$ cat src/rtl/pc_branch_unit.sv
// pc_branch_unit: program-counter stage of the MIPS datapath.
// Holds the fetch PC, forms the branch target (ID-stage PC+4 plus the
// word-aligned offset from shift_left_2), and arbitrates the halt, jump-register,
// jump and branch redirects, in that priority order.
// A redirect takes effect on the next edge. The following cycle is a FLUSH cycle
// that squashes the IF/ID register.
// Optional build macro MISALIGN_TRAP_EN: a jump-register to a target that is not
// word aligned goes to TRAP_VECTOR, and out_misaligned pulses alongside out_flush.
// In the default build the low two bits of the jump-register target are cleared.
// This block has no valid/ready handshake. in_stall is the only flow control:
// while it is high in RUN, the PC holds and every redirect input is ignored.
module pc_branch_unit #(
  parameter int unsigned   MSB         = 31,
  parameter logic [MSB:0]  RESET_PC    = 32'h0000_0000
`ifdef MISALIGN_TRAP_EN
  ,
  parameter logic [MSB:0]  TRAP_VECTOR = 32'h0000_0080
`endif
) (
  input  logic          clk,
  input  logic          reset,
  input  logic          in_stall,
  input  logic [MSB:0]  in_pc_plus4_id,
  input  logic [MSB:0]  in_sl2,
  input  logic          in_branch_taken,
  input  logic          in_jump,
  input  logic [25:0]   in_jump_index,
  input  logic          in_jump_reg,
  input  logic [MSB:0]  in_reg_target,
  input  logic          in_halt,
  output logic [MSB:0]  out_pc,
  output logic [MSB:0]  out_pc_plus4,
  output logic          out_flush,
  output logic          out_halted,
`ifdef MISALIGN_TRAP_EN
  output logic          out_misaligned,
`endif
  output logic [1:0]    out_dbg_state
);

  typedef enum logic [1:0] {
    ST_RUN     = 2'd0,
    ST_FLUSH   = 2'd1,
    ST_HALTED  = 2'd2
  } state_t;

  // Clears the low two bits of a jump-register target.
  localparam logic [MSB:0] ALIGN_MASK = {{(MSB-1){1'b1}}, 2'b00};

  state_t        r_state;
  state_t        w_state_next;
  logic [MSB:0]  r_pc;
  logic [MSB:0]  w_pc_next;
  logic [MSB:0]  w_pc_plus4;
  logic [MSB:0]  w_branch_target;
  logic [MSB:0]  w_jump_target;
  logic [MSB:0]  w_jr_target;
`ifdef MISALIGN_TRAP_EN
  logic          r_misaligned;
  logic          w_misaligned_next;
`endif

  // Target candidates. Every add wraps modulo 2^(MSB+1).
  // The signed offset is handled by the two's-complement add.
  always_comb begin
    w_pc_plus4      = r_pc + {{(MSB-2){1'b0}}, 3'd4};
    w_branch_target = in_pc_plus4_id + in_sl2;
    w_jump_target   = {in_pc_plus4_id[MSB:28], in_jump_index, 2'b00};
    w_jr_target     = in_reg_target & ALIGN_MASK;
  end

  // Next-state and next-PC selection. Defaults hold everything.
  always_comb begin
    w_state_next = r_state;
    w_pc_next    = r_pc;
`ifdef MISALIGN_TRAP_EN
    w_misaligned_next = 1'b0;
`endif
    case (r_state)
      ST_RUN: begin
        if (!in_stall) begin
          if (in_halt) begin
            w_state_next = ST_HALTED;
          end else if (in_jump_reg) begin
`ifdef MISALIGN_TRAP_EN
            if (in_reg_target[1:0] != 2'b00) begin
              w_pc_next         = TRAP_VECTOR;
              w_misaligned_next = 1'b1;
            end else begin
              w_pc_next = w_jr_target;
            end
`else
            w_pc_next = w_jr_target;
`endif
            w_state_next = ST_FLUSH;
          end else if (in_jump) begin
            w_pc_next    = w_jump_target;
            w_state_next = ST_FLUSH;
          end else if (in_branch_taken) begin
            w_pc_next    = w_branch_target;
            w_state_next = ST_FLUSH;
          end else begin
            w_pc_next = w_pc_plus4;
          end
        end
      end
      ST_FLUSH: begin
        // Redirect inputs here belong to the squashed instruction.
        if (!in_stall) begin
          w_pc_next = w_pc_plus4;
        end
        w_state_next = ST_RUN;
      end
      ST_HALTED: begin
        w_state_next = ST_HALTED;
      end
      default: begin
        w_state_next = ST_RUN;
      end
    endcase
  end

  // State, PC and the misaligned flag registers. Reset dominates.
  always_ff @(posedge clk) begin
    if (reset) begin
      r_state <= ST_RUN;
      r_pc    <= RESET_PC;
`ifdef MISALIGN_TRAP_EN
      r_misaligned <= 1'b0;
`endif
    end else begin
      r_state <= w_state_next;
      r_pc    <= w_pc_next;
`ifdef MISALIGN_TRAP_EN
      r_misaligned <= w_misaligned_next;
`endif
    end
  end

  // Outputs are decoded from registered state, so they are glitch-free.
  always_comb begin
    out_pc        = r_pc;
    out_pc_plus4  = w_pc_plus4;
    out_flush     = (r_state == ST_FLUSH);
    out_halted    = (r_state == ST_HALTED);
    out_dbg_state = r_state;
`ifdef MISALIGN_TRAP_EN
    out_misaligned = r_misaligned;
`endif
  end

endmodule

$ cat config.mk
export PLATFORM = ihp-sg13g2
export DESIGN_NAME = pc_branch_unit
export DESIGN_NICKNAME = d
export VERILOG_FILES = /design/src/rtl/pc_branch_unit.sv
export SDC_FILE = /design/constraint.sdc
export NUM_CORES = 1
export LEC_CHECK = 0
export BUFFER_PORTS_ARGS = -buffer_cell sg13g2_buf_4
export CELL_PAD_IN_SITES_DETAIL_PLACEMENT = 0
export CELL_PAD_IN_SITES_GLOBAL_PLACEMENT = 1
export CORE_AREA = 18 18 176 179
export DETAILED_ROUTE_END_ITERATION = 10
export DIE_AREA = 0 0 194 197
export PLACE_DENSITY_LB_ADDON = 0.1
export SYNTH_ARGS = -nofsm -noshare
export SYNTH_HDL_FRONTEND = slang
export SYNTH_SLANG_ARGS = --single-unit
$ cat constraint.sdc
create_clock -name clk -period 4.9 [get_ports clk]
set_clock_uncertainty 0.2 [all_clocks]
set_input_delay 0.735 -clock clk [delete_from_list [all_inputs] [get_ports clk]]
set_output_delay 0.735 -clock clk [all_outputs]
set_load 0.005 [all_outputs]
==> flow_summary.toml, run 1 <==
[cts]
cts_sinks = 34
cts_tree = "done"
clk_latency_ns = 0.17
cts_resized = 0
ctsHoldBuffers = 0
cts_root_buffer = "buf_8"
htreeDepth = 3
cts_buffers = 9
post-cts-setup-buffers = 0
clkTransAtPathRegs_ns = 0.03
clk_path_buf_depth = 2

[setup_path]
max_stage_delay_ns = 0.38
cp_top_family = "simple AND/OR/NAND/NOR gates"
critPathLaunchType = "flip-flop"
path_cells = "and4_1, and4_1, nand4_1, nor3_2, and2_1, nand2_1, xnor2_1, buf_4"
crit_buf_inv = 1
critPathArrivalTime_ns = 2.06
end_kind = "output pin"
path_class = "reg2out"
path_common_cell = "and4_1"
cp_slowest_cell = "nand4_1"
worstPathMaxFanout = 7
crit_required_ns = 3.96

[timing]
drv_slew = 0
drv_fanout = 0
period_needed_ns = 3.00
clock.fmax_mhz = 334
hold_viol = 0
setup_slack_ns = 1.90
fin_setup_tns_ns = 0
whs_ns = 0.115
setup_viol = 0
timing.final.crit_share_pct = 61.1
rsz0062_at_grt = "false"
slew_headroom_pct = 80.4
worst_slew_pin_slew_ns = 0.491

[floorplanning]
core_mm2 = 0.0250
fp.dieArea_mm2 = 0.0382
start_util_pct = 34.3
placementRows = 42
die_x_um = 194
die_h_um = 197
n_tap_cell = 0
io_pins = 197

[synthesis]
synth.ff_latch_count = 34
yosysWarnings = 1
synth_top_area_share_pct = 19.4
synth-simple-area-share_pct = 30.1
synth.area.top_cells = "dfrbpq_1, o21ai_1, xnor2_1"
synthesis.instances = 746
ys_seq_area_share_pct = 19.4
synthXorXnorAreaFrac_pct = 14.2
synth_compound_area_share_pct = 26.9
synth.area.mux_share_pct = 0.634
synth_cell_type_count = 33
syn_area_mm2 = 0.00858
synth_top_cell_by_area = "dfrbpq_1"
synth_comb_area_leader = "simple AND/OR/NAND/NOR gates"
syn_avg_cell_area_um2 = 11.5
synth_ff_type = "dfrbpq_1"

[layout]
diodes = 0
area_growth_pct = 35.8
fin_util_pct = 46.6
fillers = 1630
fin_nets = 1093
mostFrequentLayoutCells = "buf_4, o21ai_1, nor2_1"
layout_commonest_cell = "buf_4"
drive_above_1_share_pct = 21.4

[detailed_routing]
avgRoutedWirePerCell_um = 29.1
dr_total_vias = 5775
drcViolationCount = 0
first_pass_iters = 4
wl_mm = 28.1
ant_nets = 0
viasPerCell = 5.97
drtIter0Drc = 339

[grt]
antenna_found_initial = 0
grt_pass1_vias = 5836
grt_overflow = 0
grt_max_degree = 9
grt_pass1_wl_mm = 41.9
groute.usage.overall_pct = 9.67

[place]
dpl_worst_slack_ns = 1.82
hpwl_mm = 24.2
globalplace.congestion = 0.540
io_buffers = 194

[status]
status = "finished clean"

[pwr]
powerDensity_mw_per_mm2 = 85.0
leakagePower_nw = 893
ir_worst_vdd_mv = 2.07

[run]
drv_cap = 0

[min_path]
hp-class = "reg2reg"
-- power by group --
part | total [W] | internal, W | switching [W]
combinational | 0.000342 | 0.000167 | 0.000175
sequential | 0.000417 | 0.000400 | 0.0000174
clock | 0.000231 | 0.000139 | 0.0000919
total | 0.000991 | 0.000705 | 0.000284
-- synth_stat cells (3+ instances only) --
cell	number
o21ai_1	98
nor2_1	77
a21oi_1	72
nand2_1	58
xnor2_1	57
buf_1	51
inv_1	37
dfrbpq_1	34
nor3_1	29
xor2_1	27
a221oi_1	26
nand2b_1	23
nand3_1	23
and2_1	20
a22oi_1	19
a21o_1	13
nand4_1	13
or2_1	13
nor4_1	10
and3_1	8
buf_2	7
nand3b_1	6
nor2b_1	5
buf_8	4
and4_1	3
mux2_1	3
or3_1	3
-- sequential cells by signal, indices dropped and copies added, names as in the netlist --
name / count
out_pc: 32
out_dbg_state: 2
-- per-stage QoR --
step / cells / area (µm²) / power, W
2_1_floorplan: 779 / 8820 / 0.000592
3_3_place_gp: 953 / 11400 / 0.000758
3_5_place_dp: 953 / 11400 / 0.000763
4_1_cts: 968 / 11700 / 0.000994
5_1_grt: 968 / 11700 / 0.00104
6_report: 968 / 11700 / 0.000991
-- cell families (layout without fill, tap and decap cells) --
| kind of cell | Yosys count | after routing |
|---|---|---|
| buffers and inverters | 100 | 289 |
| AO/OA/AOI/OAI | 229 | 229 |
| flip-flops | 34 | 34 |
| multiplexers | 3 | 3 |
| AND/OR/NAND/NOR | 295 | 295 |
| other | 1 | 34 |
| XOR/XNOR | 84 | 84 |
-- path summary, 6_finish.rpt --
path	slack [ns]	endpoint	cells past startpoint	start
worst max-delay path	1.90	out_pc_plus4[29]	8	out_pc[3]
worst min-delay path	0.11	out_dbg_state[1]	1	out_dbg_state[0]
worst max register to register	2.42	out_pc[30]	11	out_pc[3]
worst min register to register	0.11	out_dbg_state[1]	1	out_dbg_state[0]
-- worst register-to-register path: stages (launching register included) --
cell      delay, ns
dfrbpq_1       0.25
and4_1         0.25
and4_1         0.22
buf_1          0.19
and3_1         0.26
nand2_1        0.15
nor2_1         0.13
o21ai_1        0.09
a221oi_1       0.25
nand4_1        0.16
a21o_1         0.16
nand3_1        0.05
-- layout make-up --
type	instances	area, µm²	share of cell area, %
multi-input combinational	611	6160	52.9
clock buffer	9	212	1.82
timing repair buffer	237	3130	26.8
inverter	37	201	1.73
sequential	34	1670	14.3
clock inverter	6	32.7	0.280
tie	34	247	2.12
-- metal layers --
metal   share of wire (%)  vias to the layer above  global-route usage, %  routed length (µm)
Metal1                  -                     3024                      -                   -
Metal2                 51                     2642                   22.7               14500
Metal3                 46                      107                   16.4               13100
Metal4                2.2                        2                  0.102                 617
Metal5             0.0071                        -                      0                   2
Note: power is estimated with default switching activity, not from simulation.
==> run 2: changes to the inputs <==
--- a/config.mk
+++ b/config.mk
@@ -5,12 +5,13 @@
 export SDC_FILE = /design/constraint.sdc
 export NUM_CORES = 1
 export LEC_CHECK = 0
+export ABC_AREA = 1
 export BUFFER_PORTS_ARGS = -buffer_cell sg13g2_buf_4
 export CELL_PAD_IN_SITES_DETAIL_PLACEMENT = 0
 export CELL_PAD_IN_SITES_GLOBAL_PLACEMENT = 1
-export CORE_AREA = 18 18 176 179
+export CORE_AREA = 18 18 165 168
 export DETAILED_ROUTE_END_ITERATION = 10
-export DIE_AREA = 0 0 194 197
+export DIE_AREA = 0 0 183 186
 export PLACE_DENSITY_LB_ADDON = 0.1
 export SYNTH_ARGS = -nofsm -noshare
 export SYNTH_HDL_FRONTEND = slang
==> constraint.sdc (replaced) <==
create_clock -name clk -period 2.9 [get_ports clk]
set_clock_uncertainty 0.2 [all_clocks]
set_input_delay 0.435 -clock clk [delete_from_list [all_inputs] [get_ports clk]]
set_output_delay 0.435 -clock clk [all_outputs]
set_load 0.005 [all_outputs]
==> run 2 against run 1 <==
- the flow now finishes with violations (setup timing)
- wire length decreased by 6.8%
- combinational power increased by 64%
- global-route usage increased by 0.82 points
- non-clock buffer count increased by 148
- critical path type unchanged
- critical endpoint is now out_pc_plus4[31]
==> flow_summary.toml, run 2 <==
[status]
status = "finished, violations left"
violations = "setup timing"

[detailed_routing]
first_pass_iters = 4
viasPerCell = 5.22
avgRoutedWirePerCell_um = 23.9
drcViolationCount = 0
ant_nets = 0
drtIter0Drc = 338
dr_total_vias = 5712
wl_mm = 26.2

[grt]
grt_overflow = 0
metal3_usage_pct = 15.6
use_metal4_pct = 0.552
grt_pass1_wl_mm = 40.3
groute.usage.overall_pct = 10.5
use_metal2_pct = 27.4
grt_busiest_layer = "Metal2"
antenna_found_initial = 0
grt_max_degree = 9
grt_pass1_vias = 5931

[cts]
ctsHoldBuffers = 0
cts_tree = "done"
htreeDepth = 3
cts_buffers = 9
cts_sinks = 34
cts_root_buffer = "buf_8"
clk_path_buf_depth = 2
clkTransAtPathRegs_ns = 0.03
clk_latency_ns = 0.18

[layout]
mostFrequentLayoutCells = "buf_4, buf_1, nand2_1"
drive_above_1_share_pct = 27.3
diodes = 0
largest_reg_flops = 32
fin_nets = 1219
layout_commonest_cell = "buf_4"
fin_util_pct = 56.0
area_growth_pct = 62.8
layoutNonFillerInstCount = 1095

[synthesis]
synth.ff_latch_count = 34
syn_area_mm2 = 0.00742
synth_top_area_share_pct = 22.4
synthTopCellsByCount = "nand2_1, inv_1, a21oi_1, nor2_1, o21ai_1"
yosysMostFrequentCell = "nand2_1"
synth_cell_type_count = 32
synth_top_cell_by_area = "dfrbpq_1"
synthesis.instances = 687
yosysWarnings = 1
ys_seq_area_share_pct = 22.4
synth.area.top_cells = "dfrbpq_1, nand2_1, a21oi_1"
synth_ff_type = "dfrbpq_1"
syn_avg_cell_area_um2 = 10.8

[timing]
rsz0062_at_grt = "true"
whs_ns = 0.129
setup_viol = 15
drv_fanout = 0
clock.fmax_mhz = 298
worst_slew_pin_slew_ns = 0.396
setup_slack_ns = -0.454
period_needed_ns = 3.35
drv_slew = 0
slew_headroom_pct = 84.2
hold_viol = 0
timing.final.crit_share_pct = 116

[floorplanning]
die_x_um = 183
io_pins = 197
core_mm2 = 0.0216
n_tap_cell = 0
fp.dieArea_mm2 = 0.0340
die_h_um = 186
start_util_pct = 34.4
placementRows = 39

[setup_path]
path_common_cell = "nand2_2"
path_class = "reg2out"
startpoint = "out_pc[2]"
max_stage_delay_ns = 0.19
cp_slowest_cell = "dfrbpq_2"
r2r_cells = 35
crit_required_ns = 2.27
critPathLaunchType = "flip-flop"
critPathArrivalTime_ns = 2.72
reg2reg_from = "out_pc[2]"
end_kind = "output pin"
worstPathMaxFanout = 3

[pwr]
pwr-share-comb_pct = 33.9
ir_worst_vdd_mv = 3.89
p_int_w = 0.00120
power_w = 0.00165
p_switching_w = 0.000447
leakagePower_nw = 659
switching_share_pct = 27.1
seqPwrFrac_pct = 42.1
clock_power_share_pct = 24.0
powerDensity_mw_per_mm2 = 136

[min_path]
worstHoldStart = "out_pc[8]"
hp-class = "reg2reg"
hold_depth = 2

[place]
hpwl_mm = 21.5
io_buffers = 194
dp_cells = 998
globalplace.congestion = 0.553

[run]
drv_cap = 0
-- run 2: cell count changes after synthesis, sizes merged, moves of 9 or more --
cell   previous run  this run
o21ai            98        49
nand2            58       156
nor2b             5        14
nor4             11         0
and2             20         2
buf              63        24
nor3             31        14
nor2             77        67
xnor2            57        26
xor2             27        13
inv              37       101
-- run 2: repair_timing --
action,4_1_cts,5_1_grt
pin swaps,11,26
resized for setup,20,43
setup buffers,108,37
setup endpoints to repair,16,29
-- run 2: stage by stage --
step	setup slack, ns	setup TNS (ns)	cell area (µm²)
finish	-0.454	-3.59	12100
global route	-0.784	-10.36	12100
CTS	-0.366	-3.77	12000
detailed placement	-0.370	-3.23	11000
global placement	-0.308	-2.54	11000
floorplan	-0.0807	-0.0807	7670
-- run 2: area by class of cell --
cell class              count  area (µm²)
clock inverters             6        32.7
fillers                  1349        9490
flip-flops and latches     34        1670
clock buffers              10         220
repair buffers            385        4300
tie cells                  34         247
multi-input cells         525        5050
inverters                 101         566
-- run 2: cell families (layout without fill, tap and decap cells) --
group,Yosys count,in the layout,synth area share (%)
xor+xnor,39,39,7.63
buf+inv,127,502,11.5
other cells,1,34,0.0978
simple gates,327,327,36.6
compound gates,159,159,21.7
flops,34,34,22.4
-- run 2: final timing paths --
path,slack [ns],to
min reg2reg,0.13,out_pc[8]
min,0.13,out_pc[8]
max,-0.45,out_pc_plus4[31]
max reg2reg,-0.25,out_pc[30]
-- run 2: power by group through the flow --
stage	sequential (W)	clock (W)	combinational, W
after floorplan	0.000697	0	0.000244
after global placement	0.000698	0	0.000505
after detailed placement	0.000700	0	0.000511
after CTS	0.000694	0.000407	0.000534
after global routing	0.000697	0.000428	0.000617
final	0.000694	0.000396	0.000560
-- run 2: layer usage --
layer / share of wire (%) / wire, µm
Metal5: 0 / 0
Metal2: 54 / 14200
Metal3: 42 / 11000
Metal4: 3.9 / 1030
-- run 2: critical path: cells and delay by family, from the launching register on --
kind / cells / cell delay (ns)
xor+xnor: 1 / 0.13
buf+inv: 7 / 0.40
simple gates: 21 / 1.85
flops: 1 / 0.19
==> run 3: changes to the inputs <==
--- a/config.mk
+++ b/config.mk
@@ -12,6 +12,7 @@
 export CORE_AREA = 18 18 165 168
 export DETAILED_ROUTE_END_ITERATION = 10
 export DIE_AREA = 0 0 183 186
+export GPL_TIMING_DRIVEN = 0
 export PLACE_DENSITY_LB_ADDON = 0.1
 export SYNTH_ARGS = -nofsm -noshare
 export SYNTH_HDL_FRONTEND = slang
==> run 3 against run 2 <==
- sequential share of layout area down 0.35 points
- the run still ends with setup timing unresolved
- critical endpoint is now out_pc_plus4[30]
- wire length up 20%
- non-clock buffer count up 30
- power up 3.8%
- fmax down 5.5%
- combinational power up 8.8%
- count of clock-buffer cells in the layout unchanged
- largest cell class unchanged
==> flow_summary.toml, run 3 (synthesized netlist as in run 2, its figures left out) <==
[status]
status = "finished, violations left"
violations = "setup timing"

[setup_path]
r2r_cells = 36
cp_slowest_cell = "dfrbpq_2"
timing.rr.end = "out_pc[30]"
critPathArrivalTime_ns = 2.91
critPathLaunchType = "flip-flop"
reg2reg_slack_ns = -0.45
reg2reg_from = "out_pc[4]"
path_common_cell = "nand2_2"
crit_required_ns = 2.27
worstPathMaxFanout = 3
end_kind = "output pin"
max_stage_delay_ns = 0.20
path_class = "reg2out"

[grt]
grt_max_degree = 9
groute.usage.overall_pct = 12.6
grt_pass1_vias = 6261
grt_overflow = 0
antenna_found_initial = 0
grt_pass1_wl_mm = 46.6

[floorplanning]
placementRows = 39
die_x_um = 183
start_util_pct = 34.4
io_pins = 197
n_tap_cell = 0
die_h_um = 186
core_mm2 = 0.0216
fp.dieArea_mm2 = 0.0340

[layout]
diodes = 0
fillers = 1308
largest_reg_flops = 32
seq_area_mm2 = 0.00167
drive_above_1_share_pct = 28.1
fin_nets = 1249
multiInputGateArea_mm2 = 0.00507
area_growth_pct = 67.4
fin_util_pct = 57.6
mostFrequentLayoutCells = "buf_4, buf_1, nand2_1"

[cts]
cts_buffers = 9
htreeDepth = 3
cts_sinks = 34
clk_latency_ns = 0.17
cts_root_buffer = "buf_8"
cts_tree = "done"
clkTransAtPathRegs_ns = 0.03
clk_path_buf_depth = 2

[run]
drv_cap = 0

[detailed_routing]
first_pass_iters = 5
avgRoutedWirePerCell_um = 28.0
wl_mm = 31.5
dr_total_vias = 6212
drtIter0Drc = 430
ant_nets = 0
viasPerCell = 5.52
drcViolationCount = 0

[timing]
clock.fmax_mhz = 282
hold_viol = 0
timing.final.crit_share_pct = 122
setup_viol = 24
drv_slew = 0
worst_slew_pin_slew_ns = 0.443
rsz0062_at_grt = "true"
period_needed_ns = 3.55
setup_slack_ns = -0.648
fin_setup_tns_ns = -8.24
drv_fanout = 0
slew_headroom_pct = 82.3

[min_path]
hold_path_end = "out_pc[5]"
hold_depth = 2
hp-class = "reg2reg"
worstHoldStart = "out_pc[5]"

[pwr]
ir_worst_vdd_mv = 4.19
powerDensity_mw_per_mm2 = 138
leakagePower_nw = 650

[place]
io_buffers = 192
globalplace.congestion = 0.561
hpwl_mm = 23.6
run 3: cell count changes in the layout (fill, tap and decap cells not counted), moves of 3 or more:
cell / change
buf_8: +4
nand2_1: -3
buf_1: +19
nand2_2: +3
buf_2: +3
run 3: worst max path at each step:
| stage | end | start | slack, ns |
|---|---|---|---|
| after floorplan | out_pc_plus4[31] | out_pc[4] | -0.08 |
| after global placement | out_pc_plus4[31] | out_pc[2] | -0.66 |
| after detailed placement | out_pc_plus4[31] | out_pc[2] | -0.71 |
| after CTS | out_pc_plus4[17] | out_pc[2] | -0.58 |
| after global routing | out_pc_plus4[30] | out_pc[2] | -0.90 |
| final | out_pc_plus4[30] | out_pc[4] | -0.65 |
run 3: per-stage QoR:
| stage | std cells | hold slack, ns | total power, W | cell area (µm²) | worst slack [ns] |
|---|---|---|---|---|---|
| floorplan | 720 | 0.0981 | 0.000940 | 7670 | -0.0807 |
| global placement | 912 | 0.105 | 0.00119 | 10500 | -0.658 |
| detailed placement | 939 | 0.117 | 0.00121 | 10600 | -0.707 |
| CTS | 1168 | 0.126 | 0.00170 | 12600 | -0.582 |
| global route | 1125 | 0.133 | 0.00179 | 12400 | -0.903 |
| finish | 1125 | 0.122 | 0.00171 | 12400 | -0.648 |
run 3: repair_timing:
action / in CTS / in global routing
pin swaps: 31 / 43
setup buffers: 228 / 49
resized for setup: 43 / 32
setup endpoints to repair: 24 / 34
hold buffers: 0 / 0
run 3: cell type report:
cell class	count	area share (%)
multi-input combinational	525	40.8
timing repair buffer	389	34.8
sequential	34	13.5
inverter	101	4.58
buffer	26	2.38
tie	34	1.99
clock buffer	10	1.77
clock inverter	6	0.263
run 3: worst max-delay path, delay by kind of cell, from the launching register on:
kind | cells | cell delay [ns]
XOR/XNOR | 1 | 0.10
flip-flops | 1 | 0.20
buffers and inverters | 9 | 0.64
AND/OR/NAND/NOR | 20 | 1.77
run 3: routing by layer:
metal	GRT usage [%]	vias up	wire, µm	part of all wire (%)
Metal1	-	3105	-	-
Metal2	32.6	2842	16200	52
Metal3	18.5	265	13200	42
Metal4	1.13	0	2090	6.6
Metal5	0	-	0	0
run 3: where the power goes:
| group | internal [W] | switching [W] |
|---|---|---|
| clock | 0.000238 | 0.000169 |
| sequential | 0.000675 | 0.0000208 |
| combinational | 0.000308 | 0.000300 |
